===== config.mk =====
export PLATFORM = ihp-sg13g2
export DESIGN_NAME = fnd_scan_ctrl
export DESIGN_NICKNAME = d
export VERILOG_FILES = /design/src/rtl/fnd_pkg.sv /design/src/rtl/fnd_lz_mask.sv /design/src/rtl/fnd_scan_ctrl.sv
export SDC_FILE = /design/constraint.sdc
export NUM_CORES = 1
export LEC_CHECK = 0
export ABC_AREA = 1
export BUFFER_PORTS_ARGS = -buffer_cell sg13g2_buf_4
export CELL_PAD_IN_SITES_DETAIL_PLACEMENT = 1
export CELL_PAD_IN_SITES_GLOBAL_PLACEMENT = 1
export CORE_MARGIN = 25
export CORE_UTILIZATION = 36
export DETAILED_ROUTE_END_ITERATION = 6
export GPL_ROUTABILITY_DRIVEN = 0
export HOLD_SLACK_MARGIN = 0.12
export PLACE_DENSITY = 0.8
export SYNTH_ARGS = -nofsm -noshare
export SYNTH_HDL_FRONTEND = slang
export SYNTH_HIERARCHICAL = 1
export SYNTH_SLANG_ARGS = --single-unit

===== constraint.sdc =====
create_clock -name clk -period 2 [get_ports clk]
set_input_delay 0.4 -clock clk [delete_from_list [all_inputs] [get_ports clk]]
set_output_delay 0.4 -clock clk [all_outputs]
set_load 0.05 [all_outputs]

===== src/rtl/fnd_pkg.sv =====
// ---------------------------------------------------------------------------
// fnd_pkg
//
// Shared definitions for the 4-digit common-anode FND display path: the scan
// controller, the leading-zero mask and the segment decoder all import this.
//
// Contents:
//   fnd_state_e  - scan controller states (IDLE, BLANK, SHOW)
//   FND_COM_OFF  - value of the active-low digit commons with every digit dark
//   DIG_1..1000  - digit index constants as seen on the digit-select mux
//   fnd_com_for  - active-low common pattern that lights a single digit
// ---------------------------------------------------------------------------
package fnd_pkg;

    typedef enum logic [1:0] {
        IDLE  = 2'd0,
        BLANK = 2'd1,
        SHOW  = 2'd2
    } fnd_state_e;

    localparam logic [3:0] FND_COM_OFF = 4'b1111;

    localparam logic [1:0] DIG_1    = 2'd0;
    localparam logic [1:0] DIG_10   = 2'd1;
    localparam logic [1:0] DIG_100  = 2'd2;
    localparam logic [1:0] DIG_1000 = 2'd3;

    // Commons are active-low, so lighting digit n means driving bit n low
    // and leaving the other three high.
    function automatic logic [3:0] fnd_com_for(input logic [1:0] idx);
        return ~(4'b0001 << idx);
    endfunction

endpackage


===== src/rtl/fnd_lz_mask.sv =====
// ---------------------------------------------------------------------------
// fnd_lz_mask
//
// Combinational leading-zero mask for a 4-digit BCD value. A set mask bit
// means that digit must stay dark. Shared between the scan controller (to
// keep the common off) and the segment decoder (dark-segment control).
//
// Ports:
//   lz_blank    in   1  1 = suppress leading zeros, 0 = mask is all zero
//   digit_1000  in   4  thousands BCD digit
//   digit_100   in   4  hundreds BCD digit
//   digit_10    in   4  tens BCD digit
//   digit_1     in   4  ones BCD digit (never masked)
//   mask        out  4  bit n = 1 -> digit n is a suppressed leading zero
// ---------------------------------------------------------------------------
module fnd_lz_mask
    import fnd_pkg::*;
(
    input  logic       lz_blank,
    input  logic [3:0] digit_1000,
    input  logic [3:0] digit_100,
    input  logic [3:0] digit_10,
    input  logic [3:0] digit_1,
    output logic [3:0] mask
);

    logic zero_from_1000;
    logic zero_from_100;
    logic zero_from_10;

    // The ones digit is always shown (a value of 0 still displays "0"), so
    // it only rides along to keep the interface uniform with the decoder.
    logic unused_digit_1;
    assign unused_digit_1 = ^digit_1;

    // A digit is a leading zero only if it and every more significant digit
    // are zero, so each flag chains off the one above it.
    assign zero_from_1000 = (digit_1000 == 4'd0);
    assign zero_from_100  = zero_from_1000 && (digit_100 == 4'd0);
    assign zero_from_10   = zero_from_100  && (digit_10  == 4'd0);

    // Assemble the mask; with suppression disabled every digit is shown.
    always_comb begin
        mask = 4'b0000;
        if (lz_blank) begin
            mask[DIG_1000] = zero_from_1000;
            mask[DIG_100]  = zero_from_100;
            mask[DIG_10]   = zero_from_10;
            mask[DIG_1]    = 1'b0;
        end
    end

endmodule


===== src/rtl/fnd_scan_ctrl.sv =====
// ---------------------------------------------------------------------------
// fnd_scan_ctrl
//
// Time-multiplexed scan controller for the 4-digit common-anode FND. Each
// digit slot is SCAN_DIV clocks long: BLANK_CYCLES clocks with every common
// off (lets the digit mux and segment decoder settle, suppresses ghosting),
// then the remaining clocks with the selected digit's common driven low.
// The digit index only advances on entry to a blank window.
//
// Parameters:
//   SCAN_DIV      clocks per digit slot (blank + show), >= 4
//   BLANK_CYCLES  all-off clocks at the start of each slot, 1..SCAN_DIV-1
//   LZ_BLANK      1 = suppress leading zeros, 0 = always show four digits
//
// Ports:
//   clk        in   1  system clock
//   reset_n    in   1  asynchronous active-low reset
//   i_en       in   1  scan enable, 0 = display dark
//   i_1000     in   4  thousands BCD digit (leading-zero detection only)
//   i_100      in   4  hundreds BCD digit
//   i_10       in   4  tens BCD digit
//   i_1        in   4  ones BCD digit
//   o_counter  out  2  digit index to the mux, 0 = ones .. 3 = thousands
//   o_fnd_com  out  4  active-low digit commons, bit n = digit n
//   o_frame    out  1  one-cycle pulse when o_counter wraps 3 -> 0
// ---------------------------------------------------------------------------
module fnd_scan_ctrl
    import fnd_pkg::*;
#(
    parameter int SCAN_DIV     = 100000,
    parameter int BLANK_CYCLES = 1000,
    parameter int LZ_BLANK     = 1
) (
    input  logic       clk,
    input  logic       reset_n,
    input  logic       i_en,
    input  logic [3:0] i_1000,
    input  logic [3:0] i_100,
    input  logic [3:0] i_10,
    input  logic [3:0] i_1,
    output logic [1:0] o_counter,
    output logic [3:0] o_fnd_com,
    output logic       o_frame
);

    localparam int CNT_W = $clog2(SCAN_DIV);

    // Terminal counts of the two phases of a slot; the counter restarts at
    // zero on every phase change.
    localparam logic [CNT_W-1:0] BLANK_LAST = CNT_W'(BLANK_CYCLES - 1);
    localparam logic [CNT_W-1:0] SHOW_LAST  = CNT_W'(SCAN_DIV - BLANK_CYCLES - 1);

    fnd_state_e       state;
    fnd_state_e       state_nx;
    logic [CNT_W-1:0] slot_cnt;
    logic [CNT_W-1:0] slot_cnt_nx;
    logic [1:0]       counter_nx;
    logic [3:0]       com_nx;
    logic             frame_nx;

    logic [3:0]       lz_mask;
    logic [3:0]       show_com;

    fnd_lz_mask u_lz_mask (
        .lz_blank   (LZ_BLANK != 0),
        .digit_1000 (i_1000),
        .digit_100  (i_100),
        .digit_10   (i_10),
        .digit_1    (i_1),
        .mask       (lz_mask)
    );

    // Common pattern for the current digit during SHOW. The mask is looked
    // up live so that a digit value changing mid-slot lights or darkens the
    // digit from the very next edge.
    assign show_com = lz_mask[o_counter] ? FND_COM_OFF : fnd_com_for(o_counter);

    // Next-state logic. o_fnd_com is registered, so com_nx is the pattern
    // for the state being entered: an edge that lands in SHOW drives the
    // digit common low on that same edge, every other edge turns all off.
    // Dropping i_en wins over everything and leaves the digit index alone
    // so the same digit resumes after re-enable.
    always_comb begin
        state_nx    = state;
        slot_cnt_nx = slot_cnt;
        counter_nx  = o_counter;
        com_nx      = FND_COM_OFF;
        frame_nx    = 1'b0;

        if (!i_en) begin
            state_nx    = IDLE;
            slot_cnt_nx = '0;
        end else begin
            case (state)
                IDLE: begin
                    state_nx    = BLANK;
                    slot_cnt_nx = '0;
                end

                BLANK: begin
                    if (slot_cnt == BLANK_LAST) begin
                        state_nx    = SHOW;
                        slot_cnt_nx = '0;
                        com_nx      = show_com;
                    end else begin
                        slot_cnt_nx = slot_cnt + 1'b1;
                    end
                end

                SHOW: begin
                    if (slot_cnt == SHOW_LAST) begin
                        // The index moves only while entering BLANK, so the
                        // commons are already off when the mux switches.
                        state_nx    = BLANK;
                        slot_cnt_nx = '0;
                        counter_nx  = o_counter + 2'd1;
                        frame_nx    = (o_counter == DIG_1000);
                    end else begin
                        slot_cnt_nx = slot_cnt + 1'b1;
                        com_nx      = show_com;
                    end
                end

                default: begin
                    state_nx    = IDLE;
                    slot_cnt_nx = '0;
                end
            endcase
        end
    end

    // State and output registers. Reset is asynchronous so the display goes
    // dark immediately, without waiting for a clock edge.
    always_ff @(posedge clk or negedge reset_n) begin
        if (!reset_n) begin
            state     <= BLANK;
            slot_cnt  <= '0;
            o_counter <= DIG_1;
            o_fnd_com <= FND_COM_OFF;
            o_frame   <= 1'b0;
        end else begin
            state     <= state_nx;
            slot_cnt  <= slot_cnt_nx;
            o_counter <= counter_nx;
            o_fnd_com <= com_nx;
            o_frame   <= frame_nx;
        end
    end

endmodule

Yosys cells after proc, flatten, opt, wreduce, memory -nomap -nowiden
Cells that the tools add are included.
{ "classes": {"bitwise": 1, "muxes": 18, "eq_ne": 7, "add_sub_neg": 2, "div": 0, "n_reduce_logical": 8, "n_lt_le_gt_ge": 1, "mul": 0, "shift": 1} }
{ "op_table": {"columns": ["operator", "n"], "rows": [
  ["17-bit 2-to-1 mux", 3],
  ["17-bit one-hot mux with 2 select lines", 1],
  ["17-bit by 1-bit adder with 17-bit output, second input constant", 1],
  ["17-bit by 10-bit equality test with 1-bit output, second input constant", 1],
  ["17-bit equality test, second input constant", 1],
  ["4-bit 2-to-1 mux", 4],
  ["4-bit zero test", 3],
  ["4-bit one-hot mux with 2 select lines", 1],
  ["2-bit 2-to-1 mux", 3],
  ["3-bit != test, second input constant", 2],
  ["2-bit one-hot mux with 3 select lines", 1],
  ["2-bit equality test, second input constant", 2],
  ["1-bit 2-to-1 mux", 4],
  ["4-bit NOT", 1],
  ["1-bit by 2-bit left shift with 4-bit output, first input constant", 1],
  ["2-bit by 3-bit < comparator with 1-bit output, second input constant", 1],
  ["3-bit AND reduction", 1],
  ["2-bit by 1-bit adder with 2-bit output, second input constant", 1],
  ["1-bit binary-select mux with 2-bit select", 1],
  ["2-bit by 1-bit equality test with 1-bit output, second input constant", 1],
  ["1-bit logical AND", 2],
  ["2-bit zero test", 1],
  ["2-bit AND reduction", 1]
]} }
{ "totals": {"regBits": 26, "latch_bits": 0, "wordCells": 43, "inputBits": 19, "out_inout_bits": 7, "ramBits": 0, "mem_bits_ro": 0, "memories": 0} }

Longest topological paths before layout
Gate-level depths: netlist of the first run.
{ "logic_depth": {"word_depth": 9, "depth_mapped": 9, "mapped_depth_nobuf": 9} }

Hierarchy
The synthesis of the first run kept the hierarchy.
{ "modules_own_cells": {"columns": ["module", "instances", "cells_each", "area_each_um2"], "rows": [
  ["fnd_scan_ctrl", 1, 148, 2262.6],
  ["fnd_lz_mask", 1, 16, 130.6]
]} }

Worst setup path after synthesis of the first run
OpenSTA, ideal clock, no wires.
{ "synth_timing": {"path_kind": "reg2reg", "startpoint": "register slot_cnt[0]", "endpoint": "register slot_cnt[16]", "stages_incl_launch_ff": 10, "period_less_slack_ns": 1.265, "required_ns": 1.881, "slack_ns": 0.735, "setup_time_ns": 0.119, "n_path_buf": 0, "arrival_time_ns": 1.146, "cell_sequence": "dfrbpq_1 nand2_2 nor3_2 nand4_1 nor3_2 nand3_1 nor3_2 nand2_2 nand2b_2 nor2b_2"} }
{ "synth_between": {"elab_chain_cells": 4} }
{ "synth_lines": {"columns": ["element", "line_no", "text"], "rows": [
  ["from (decl)", "fnd_scan_ctrl.sv:55", "logic [CNT_W-1:0] slot_cnt;"],
  ["from (signal assigned)", "fnd_scan_ctrl.sv:143", "slot_cnt <= slot_cnt_nx;"],
  ["17-bit by 1-bit adder with 17-bit output (tied with other cells)", "fnd_scan_ctrl.sv:106, fnd_scan_ctrl.sv:119", null],
  ["17-bit 2-to-1 mux, on equally long branches", "fnd_scan_ctrl.sv:111, fnd_scan_ctrl.sv:101", null],
  ["17-bit one-hot mux with 2 select lines *", "fnd_scan_ctrl.sv:94", "case (state)"],
  ["17-bit 2-to-1 mux *", "fnd_scan_ctrl.sv:90", "if (!i_en) begin"],
  ["net slot_cnt_nx[16]", "fnd_scan_ctrl.sv:56", "logic [CNT_W-1:0] slot_cnt_nx;"]
]} }
The timed path passes the listed nets; every way through them passes the cells marked *.
A chain may end at the register's enable or synchronous reset.

Final worst setup path of the first run
Same ends and word-level chain as after synthesis.

==> flow_summary_export.csv, run 1 <==
group,metric,value,unit
run_status,outcome,"finished clean",
critical_path,critical-path-max-stage-delay,280,ps
clock_network,clock_tree.htree_level_count,2,
global_route,antenna_found_initial,0,
logic_synthesis,post_synthesis_instance_area,2393,um^2
finish,post_route_cells_drive_above_1_share,0.1907,
finish,final_net_count,213,
pwr,power_density,392.5,nW/um^2
die,initial_core_util,0.3739,
clock_network,worst_setup_hold_path_clk_slew,50,ps
route,dr_total_vias,1073,
logic_synthesis,yosysUniqueCellTypes,22,
clock_network,cts_num_sinks,26,
route,drc,0,
clock_network,hold_buf_cts,0,
placed_design,pre_cts_ws,371.6,ps
sta,final_hold_violation_count,0,
pwr,vdd_drop_max,3533,uV
sta,finalSetupViolCount,0,
critical_path,cpMostUsedCell,"nor3_2",
placed_design,placement.io_buffers,21,
die,ports_placed_on_the_boundary,26,
global_route,grt_pass1_wl,7459,um
route,antenna_left,0,
sta,min_period_over_period,0.8036,
clock_network,cts_inserted_buffers,5,
sta,max_slew.worst_pin.slew,328.5,ps
pwr,leakage,215.7,nW
critical_path,critical_path.n_buffers_inverters,0,
placed_design,post-dp-hpwl,3837,um
die,fp.coreArea,6401,um^2
clock_network,cts.repair_timing.setup_buffer_count,0,
global_route,grt_pass1_vias,1155,
logic_synthesis,synth.top_cell.area_share,0.5322,
finish,count_of_fill_cells_added_during_filler_insertion,473,
clock_network,worst_skew_pair.late_latency,190,ps
die,floorplan.die_area,17300,um^2
sta,timing.final.ws_setup,392.8,ps
sta,rsz0062_at_grt,"false",
critical_path,criticalPathCategory,"reg -> reg",
route,route.final.wire_length,4619,um
critical_path,worst_endpoint_required_time,2080,ps
sta,fanout_violations,0,
sta,clock.fmax,622.2,MHz
route,number_of_iterations_in_the_first_detailed_routing_pass,4,
placed_design,dpl-instance-area,2713,um^2
logic_synthesis,ys_top_cells_by_count,"nor2_1, inv_1, dfrbpq_1",
clock_network,master_cell_of_the_clock_root_buffer,"buf_4",
critical_path,crit_fanout,4,
route,wl_per_cell,23.81,um
logic_synthesis,syn_avg_cell_area,14.59,um^2
critical_path,endpoint_kind,"flip-flop",
critical_path,timing.critical_path.max_delay_family,"simple AND/OR/NAND/NOR gates",
job,max_cap_violations,0,
finish,area_growth,16.83,%
logic_synthesis,synthesis.nets,183,
logic_synthesis,post_synth_main_area_contributors,"dfrbpq_1, nor2_1, inv_1",
clock_network,ctsResizeCount,0,
die,die-width,131.5,um
die,floorplan.rows,21,
logic_synthesis,seq_total_area_yosys,0.5322,
critical_path,timing.critical_path.from_type,"flip-flop",
sta,fin_setup_tns,0,ps
sta,final_max_slew_viol_count,0,
die,chipHeight,131.5,um
logic_synthesis,yosys_register_bits,26,
global_route,grt_util_all_layers,0.03843,
clock_network,cts_tree,"done",
global_route,grt_max_degree,9,
sta,maxSlewHeadroom,0.8690,
logic_synthesis,postSynthCellCount,164,
finish,final_util,0.4368,
logic_synthesis,ys_warn_count,4,
logic_synthesis,ys.flop_type,"dfrbpq_1",
route,via_per_inst,5.531,
hold_path,hold_path.class,"reg -> reg",
sta,timing.clock.skew,3.054,ps
route,detailed_router_s_first_iteration_violation_count,104,
clock_network,clk_path_buf_depth,2,
critical_path,crit_path_top_delay_cell,"nand4_1",
logic_synthesis,synth_most_common_cell,"nor2_1",
finish,postLayoutCellArea,2796,um^2
critical_path,crit_path_arrival_time,1690,ps
sta,finalWorstPathRequiredPeriod,1607,ps
logic_synthesis,synthDominantAreaCellType,"dfrbpq_1",
die,n_tap_cell,0,
critical_path,crit_path_cell_trace,"nand2_2, nor3_2, nand4_1, nor3_2, nand3_1, nor3_2, nand2_2, nand2b_2, nor2b_2",
finish,antenna-diode-count,0,
global_route,grt_remaining_overflow,0,
==> flip-flops by register name, indices dropped and copies added (netlist names) <==
name       count
slot_cnt      17
state          2
o_counter      2
o_fnd_com      4
o_frame        1
==> worst paths after layout <==
path | startpoint | endpoint | slack (ps) | depth (start not counted)
setup / recovery | slot_cnt[0] | slot_cnt[16] | 390 | 9
hold / removal | slot_cnt[0] | slot_cnt[0] | 290 | 1
setup reg to reg | slot_cnt[0] | slot_cnt[16] | 390 | 9
hold reg to reg | slot_cnt[0] | slot_cnt[0] | 290 | 1
max in group asynchronous | reset_n | slot_cnt[2] | 1300 | 2
min in group asynchronous | reset_n | state[1] | 400 | 1
==> layer usage <==
metal | up-vias | global-route usage | routed length (um)
Metal1 | 587 | - | -
Metal2 | 482 | 0.1030 | 2733
Metal3 | 4 | 0.05615 | 1872
Metal4 | 0 | 0 | 12
Metal5 | - | 0 | 0
==> cells by family after synthesis <==
kind of cell           Yosys count  share of synthesized area
flip-flops                      26                     0.5322
buffers and inverters           29                    0.06748
AND/OR/NAND/NOR                100                     0.3616
other                            2                   0.006065
AO/OA/AOI/OAI                    5                    0.02047
XOR/XNOR                         2                    0.01213
==> power breakdown <==
group / switching (mW) / internal [mW]
logic: 0.0789 / 0.0477
registers: 0.0149 / 0.747
clock network: 0.113 / 0.0956
==> layout by cell type (no fill, tap or decap), types with 4 or more instances in the layout <==
| master | netlist | layout |
|---|---|---|
| o21ai_1 | 4 | 4 |
| nand2_1 | 18 | 18 |
| nor3_1 | 16 | 16 |
| dfrbpq_1 | 26 | 26 |
| buf_4 | 0 | 26 |
| nor3_2 | 4 | 4 |
| inv_1 | 27 | 29 |
| nand3_1 | 4 | 4 |
| nor2b_1 | 9 | 9 |
| nor2_1 | 36 | 36 |
==> through the flow <==
stage	power (mW)	cells	hold WS, ps
2_1_floorplan	0.8446	164	257.9
3_3_place_gp	0.8891	187	268.7
3_5_place_dp	0.8997	187	275.6
4_1_cts	1.104	194	289.6
5_1_grt	1.132	194	304.0
6_report	1.097	194	287.1
==> cell type report <==
class	instances	area, um^2	share of cell area
Multi-Input combinational cell	107	943.5	0.3374
Clock buffer	5	72.58	0.02596
Sequential cell	26	1274	0.4555
Inverter	28	154.2	0.05516
Clock inverter	2	10.89	0.003894
Tie cell	2	14.52	0.005191
Timing Repair Buffer	24	326.6	0.1168
Power figures use the tool's default switching activity.
==> inputs of run 2 (changes only) <==
--- a/config.mk
+++ b/config.mk
@@ -14,7 +14,7 @@
 export DETAILED_ROUTE_END_ITERATION = 6
 export GPL_ROUTABILITY_DRIVEN = 0
 export HOLD_SLACK_MARGIN = 0.12
-export PLACE_DENSITY = 0.8
+export PLACE_DENSITY = 0.83
 export SYNTH_ARGS = -nofsm -noshare
 export SYNTH_HDL_FRONTEND = slang
 export SYNTH_HIERARCHICAL = 1
==> constraint.sdc (replaced) <==
create_clock -name clk -period 1.3 [get_ports clk]
set_input_delay 0.26 -clock clk [delete_from_list [all_inputs] [get_ports clk]]
set_output_delay 0.26 -clock clk [all_outputs]
set_load 0.05 [all_outputs]
==> flow_summary_export.csv, run 2 (synthesis results as in run 1) <==
group,metric,value,unit
pwr,leakage,205.1,nW
pwr,switching_share,0.1872,
critical_path,worst_r2r_startpoint,"slot_cnt[0]",
route,route.final.wire_length,4407,um
placed_design,placement.io_buffers,21,
clock_network,worst_setup_hold_path_clk_slew,50,ps
finish,layout_commonest_cell,"nor2_1",
critical_path,worst_r2r_path_depth,9,
clock_network,cts_tree,"done",
die,fp.coreArea,6401,um^2
sta,final_max_slew_viol_count,0,
critical_path,timing.critical_path.from_type,"flip-flop",
finish,post_route_cells_drive_above_1_share,0.2415,
clock_network,clk_path_buf_depth,2,
placed_design,pre_cts_ws,31.53,ps
pwr,internal_power_summed_over_all_cells,1.390,mW
critical_path,crit-reg2reg-capture,"slot_cnt[16]",
clock_network,hold_buf_cts,0,
route,number_of_iterations_in_the_first_detailed_routing_pass,4,
pwr,power_density,582.8,nW/um^2
sta,timing.clock.skew,4.460,ps
finish,mostFrequentLayoutCells,"nor2_1, inv_1, buf_4, dfrbpq_1, nand2_1",
sta,clock.fmax,799.2,MHz
clock_network,master_cell_of_the_clock_root_buffer,"buf_4",
critical_path,critical-path-max-stage-delay,200,ps
critical_path,crit_fanout,4,
critical_path,endpoint_kind,"flip-flop",
sta,max_slew.worst_pin.slew,358.6,ps
die,chipHeight,131.5,um
critical_path,cpMostUsedCell,"nor3_2",
pwr,part_of_the_power_in_combinational_logic,0.130,
die,initial_core_util,0.3739,
finish,largest_register_ffs,17,
pwr,p_switching,0.3203,mW
sta,fin_setup_tns,0,ps
sta,min_period_over_period,0.9626,
pwr,power.total,1.711,mW
die,n_tap_cell,0,
sta,finalSetupViolCount,0,
route,dr_total_vias,1076,
hold_path,hold_path_end,"slot_cnt[0]",
critical_path,worst_endpoint_required_time,1380,ps
route,wl_per_cell,21.29,um
die,die-width,131.5,um
critical_path,setup.worst_path.start,"slot_cnt[0]",
pwr,power_frac_seq,0.686,
global_route,grt_pass1_vias,1174,
hold_path,hold_depth,1,
route,antenna_left,0,
finish,postLayoutCellArea,2936,um^2
critical_path,criticalPathCategory,"reg -> reg",
die,ports_placed_on_the_boundary,26,
hold_path,hold_path.class,"reg -> reg",
critical_path,crit_path_cell_trace,"nand2_2, nor3_2, nand4_1, nor3_2, nand3_1, nor3_2, nand2_2, nand2b_2, nor2b_2",
clock_network,worst_skew_pair.late_latency,190,ps
placed_design,dpl.cell_count,196,
finish,largest_register,"slot_cnt",
global_route,grt_remaining_overflow,0,
sta,final_hold_violation_count,0,
finish,final_net_count,226,
sta,rsz0062_at_grt,"true",
sta,holdWs,269.6,ps
die,floorplan.die_area,17300,um^2
clock_network,clock_tree.htree_level_count,2,
finish,final_non_filler_cell_total,207,
route,via_per_inst,5.198,
route,drc,0,
finish,reg.largest.list,"slot_cnt (17), o_fnd_com (4)",
sta,timing.final.ws_setup,48.67,ps
placed_design,dpl-instance-area,2778,um^2
global_route,grt_max_degree,9,
sta,maxSlewHeadroom,0.8570,
global_route,antenna_found_initial,0,
pwr,pwr-share-clk,0.184,
global_route,grt_util_all_layers,0.03635,
finish,antenna-diode-count,0,
finish,count_of_fill_cells_added_during_filler_insertion,470,
clock_network,cts_inserted_buffers,5,
critical_path,reg2reg_slack,50,ps
critical_path,crit_path_top_delay_cell,"dfrbpq_2",
placed_design,post-dp-hpwl,3441,um
finish,final_util,0.4586,
clock_network,cts_num_sinks,26,
critical_path,crit_path_arrival_time,1330,ps
job,max_cap_violations,0,
sta,fanout_violations,0,
finish,area_growth,22.67,%
die,floorplan.rows,21,
route,detailed_router_s_first_iteration_violation_count,53,
hold_path,holdCritStartpoint,"slot_cnt[0]",
sta,finalWorstPathRequiredPeriod,1251,ps
pwr,vdd_drop_max,6335,uV
run_status,outcome,"finished clean",
global_route,grt_pass1_wl,7056,um
## run 2: cell count changes in the layout (fill, tap and decap cells not counted)
| cell | previous run | this run |
|---|---|---|
| nor2b_1 | 9 | 8 |
| dfrbpq_2 | 0 | 4 |
| buf_1 | 3 | 13 |
| buf_2 | 0 | 3 |
| nor4_1 | 3 | 2 |
| nor3_1 | 16 | 15 |
| nor2_2 | 2 | 5 |
| nor2b_2 | 1 | 2 |
| nor4_2 | 0 | 1 |
| nor2_1 | 36 | 33 |
| dfrbpq_1 | 26 | 22 |
| nor3_2 | 4 | 5 |
## run 2: power groups by stage
stage	registers (mW)	clock network, mW	logic [mW]
after floorplan	1.18	0	0.118
after global placement	1.18	0	0.203
after detailed placement	1.19	0	0.212
after CTS	1.17	0.325	0.212
after global routing	1.18	0.360	0.248
final	1.17	0.315	0.222
## run 2: worst max path at each step
stage                    to  slack [ps]  cells after the start
6_report       slot_cnt[16]          50                      9
3_5_place_dp   slot_cnt[15]          30                      9
5_1_grt        slot_cnt[16]         -70                      9
2_1_floorplan  slot_cnt[16]          40                      9
4_1_cts        o_fnd_com[1]          10                      8
3_3_place_gp   slot_cnt[16]          80                      9
## run 2: worst max-delay path, delay by kind of cell, from the launching register on
family	cells	cell delay [ps]
flip-flops	1	200
AND/OR/NAND/NOR	9	930
## run 2: layer usage
layer / wire length (um) / vias to the layer above / GRT usage
Metal3: 1642 / 14 / 0.05148
Metal1: - / 616 / -
Metal4: 65 / 0 / 0
Metal2: 2698 / 446 / 0.09960
Metal5: 0 / - / 0
## run 2: area by class of cell
| class | count | area (um^2) | share of cell area |
|---|---|---|---|
| Tie cell | 2 | 14.52 | 0.004944 |
| Multi-Input combinational cell | 107 | 976.1 | 0.3325 |
| Sequential cell | 26 | 1281 | 0.4363 |
| Timing Repair Buffer | 37 | 426.4 | 0.1452 |
| Clock inverter | 2 | 10.89 | 0.003708 |
| Clock buffer | 5 | 72.58 | 0.02472 |
| Inverter | 28 | 154.2 | 0.05253 |
## run 2: timing repair
| item | CTS | global route |
|---|---|---|
| resized for setup | 0 | 11 |
| setup endpoints to repair | 0 | 17 |
| setup buffers | 0 | 4 |
==> inputs of run 3 (changes only) <==
--- a/config.mk
+++ b/config.mk
@@ -15,6 +15,7 @@
 export GPL_ROUTABILITY_DRIVEN = 0
 export HOLD_SLACK_MARGIN = 0.12
 export PLACE_DENSITY = 0.83
+export REMOVE_ABC_BUFFERS = 1
 export SYNTH_ARGS = -nofsm -noshare
 export SYNTH_HDL_FRONTEND = slang
 export SYNTH_HIERARCHICAL = 1
==> flow_summary_export.csv, run 3 (synthesis results as in run 1) <==
group,metric,value,unit
run_status,outcome,"finished clean",
placed_design,placement.io_buffers,21,
sta,timing.clock.skew,2.157,ps
global_route,grt_remaining_overflow,0,
die,die-width,131.5,um
critical_path,crit_fanout,4,
critical_path,cpMostUsedCell,"nor3_2",
clock_network,clk_path_buf_depth,2,
route,detailed_router_s_first_iteration_violation_count,58,
critical_path,endpoint_kind,"flip-flop",
pwr,leakage,203.9,nW
die,floorplan.rows,21,
finish,largest_register_ffs,17,
route,wl_per_cell,21.43,um
critical_path,criticalPathCategory,"reg -> reg",
finish,antenna-diode-count,0,
hold_path,hold_path.class,"in -> async",
route,wirelength_metal2,2815,um
clock_network,cts_inserted_buffers,5,
sta,finalWorstPathRequiredPeriod,1292,ps
route,dr_wl_metal4,65,um
route,maxUsedRoutingLayer,"Metal4",
clock_network,master_cell_of_the_clock_root_buffer,"buf_4",
clock_network,worst_skew_pair.late_latency,190,ps
critical_path,worst_endpoint_required_time,1380,ps
finish,final_net_count,229,
finish,final_util,0.4615,
die,ports_placed_on_the_boundary,26,
sta,finalSetupViolCount,0,
pwr,vdd_drop_max,6929,uV
global_route,grt_pass1_wl,7250,um
finish,layout_commonest_cell,"nor2_1",
clock_network,cts_num_sinks,26,
die,initial_core_util,0.3739,
critical_path,timing.critical_path.max_delay_family,"simple AND/OR/NAND/NOR gates",
finish,largest_register,"slot_cnt",
critical_path,timing.critical_path.from_type,"flip-flop",
sta,clock.fmax,773.8,MHz
pwr,power_density,581.4,nW/um^2
sta,fanout_violations,0,
critical_path,crit_path_top_delay_cell,"dfrbpq_2",
global_route,grt_util_all_layers,0.03710,
route,dr_total_vias,1087,
finish,reg.largest.list,"slot_cnt (17), o_fnd_com (4)",
global_route,antenna_found_initial,0,
clock_network,cts_tree,"done",
pwr,power.total,1.717,mW
sta,rsz0062_at_grt,"true",
die,chipHeight,131.5,um
route,via_per_inst,5.176,
finish,post_route_cells_drive_above_1_share,0.2381,
route,route.final.wire_length,4501,um
sta,min_period_over_period,0.9940,
route,number_of_iterations_in_the_first_detailed_routing_pass,4,
critical_path,critical-path-max-stage-delay,200,ps
finish,mostFrequentLayoutCells,"nor2_1, inv_1, buf_4, dfrbpq_1, nand2_1",
die,fp.coreArea,6401,um^2
finish,area_growth,23.43,%
clock_network,hold_buf_cts,0,
placed_design,post-dp-hpwl,3410,um
die,n_tap_cell,0,
route,metal3_wirelength,1620,um
sta,final_max_slew_viol_count,0,
job,max_cap_violations,0,
global_route,grt_max_degree,9,
sta,fin_setup_tns,0,ps
sta,max_slew.worst_pin.slew,372.0,ps
clock_network,clock_tree.htree_level_count,2,
global_route,grt_pass1_vias,1203,
route,antenna_left,0,
die,floorplan.die_area,17300,um^2
clock_network,worst_setup_hold_path_clk_slew,50,ps
sta,maxSlewHeadroom,0.8516,
sta,final_hold_violation_count,0,
critical_path,critical_path.n_buffers_inverters,0,
critical_path,crit_path_arrival_time,1370,ps
critical_path,crit_path_cell_trace,"nand2_2, nor3_2, nand4_1, nor3_2, nand3_1, nor3_2, nand2_2, nand2b_2, nor2b_2",
route,drc,0,
-- run 3: cell count changes in the layout (fill, tap and decap cells not counted), sizes merged --
cell | previous run | this run
buf | 42 | 45
-- run 3: area by class of cell --
class / instances / area (um^2)
inverter: 28 / 154.2
tie: 2 / 14.52
clock inverter: 2 / 10.89
multi-input combinational: 107 / 968.9
sequential: 26 / 1286
clock buffer: 5 / 72.58
timing repair buffer: 40 / 446.3
fill: 478 / 3447
-- run 3: worst paths after layout --
kind	start	endpoint	slack, ps	cells after the start
max	slot_cnt[0]	slot_cnt[16]	8	9
min	reset_n	slot_cnt[8]	280	1
min reg2reg	slot_cnt[1]	slot_cnt[1]	320	2
max reg2reg	slot_cnt[0]	slot_cnt[16]	8	9
max in group asynchronous	reset_n	slot_cnt[6]	740	2
min in group clk	i_en	o_fnd_com[3]	320	4
-- run 3: repair_timing --
item                                    4_1_cts  5_1_grt
endpoints found under the setup margin        0       16
resized for setup                             0       12
setup buffers                                 0        7
-- run 3: where the power goes --
group,internal (mW),total (mW),switching [mW]
sequential,1.15,1.18,0.0221
clock,0.147,0.315,0.168
combinational,0.0929,0.227,0.134
-- run 3: stage by stage --
stage	instance area [um^2]	setup slack, ps	hold slack [ps]	std cells
2_1_floorplan	2386	35.34	257.9	163
3_3_place_gp	2778	81.70	271.9	196
3_5_place_dp	2778	58.54	275.5	196
4_1_cts	2861	29.04	272.3	203
5_1_grt	2954	-90.59	266.3	210
6_report	2954	7.750	278.3	210
-- run 3: worst register-to-register path, delay by kind of cell (launching register included) --
| family | cells | stage delay [ps] |
|---|---|---|
| flops | 1 | 200 |
| simple gates | 9 | 970 |
-- run 3: layer usage --
metal / vias up / track usage
Metal3: 10 / 0.05107
Metal4: 0 / 0
Metal1: 623 / -
Metal5: - / 0
Metal2: 454 / 0.1036
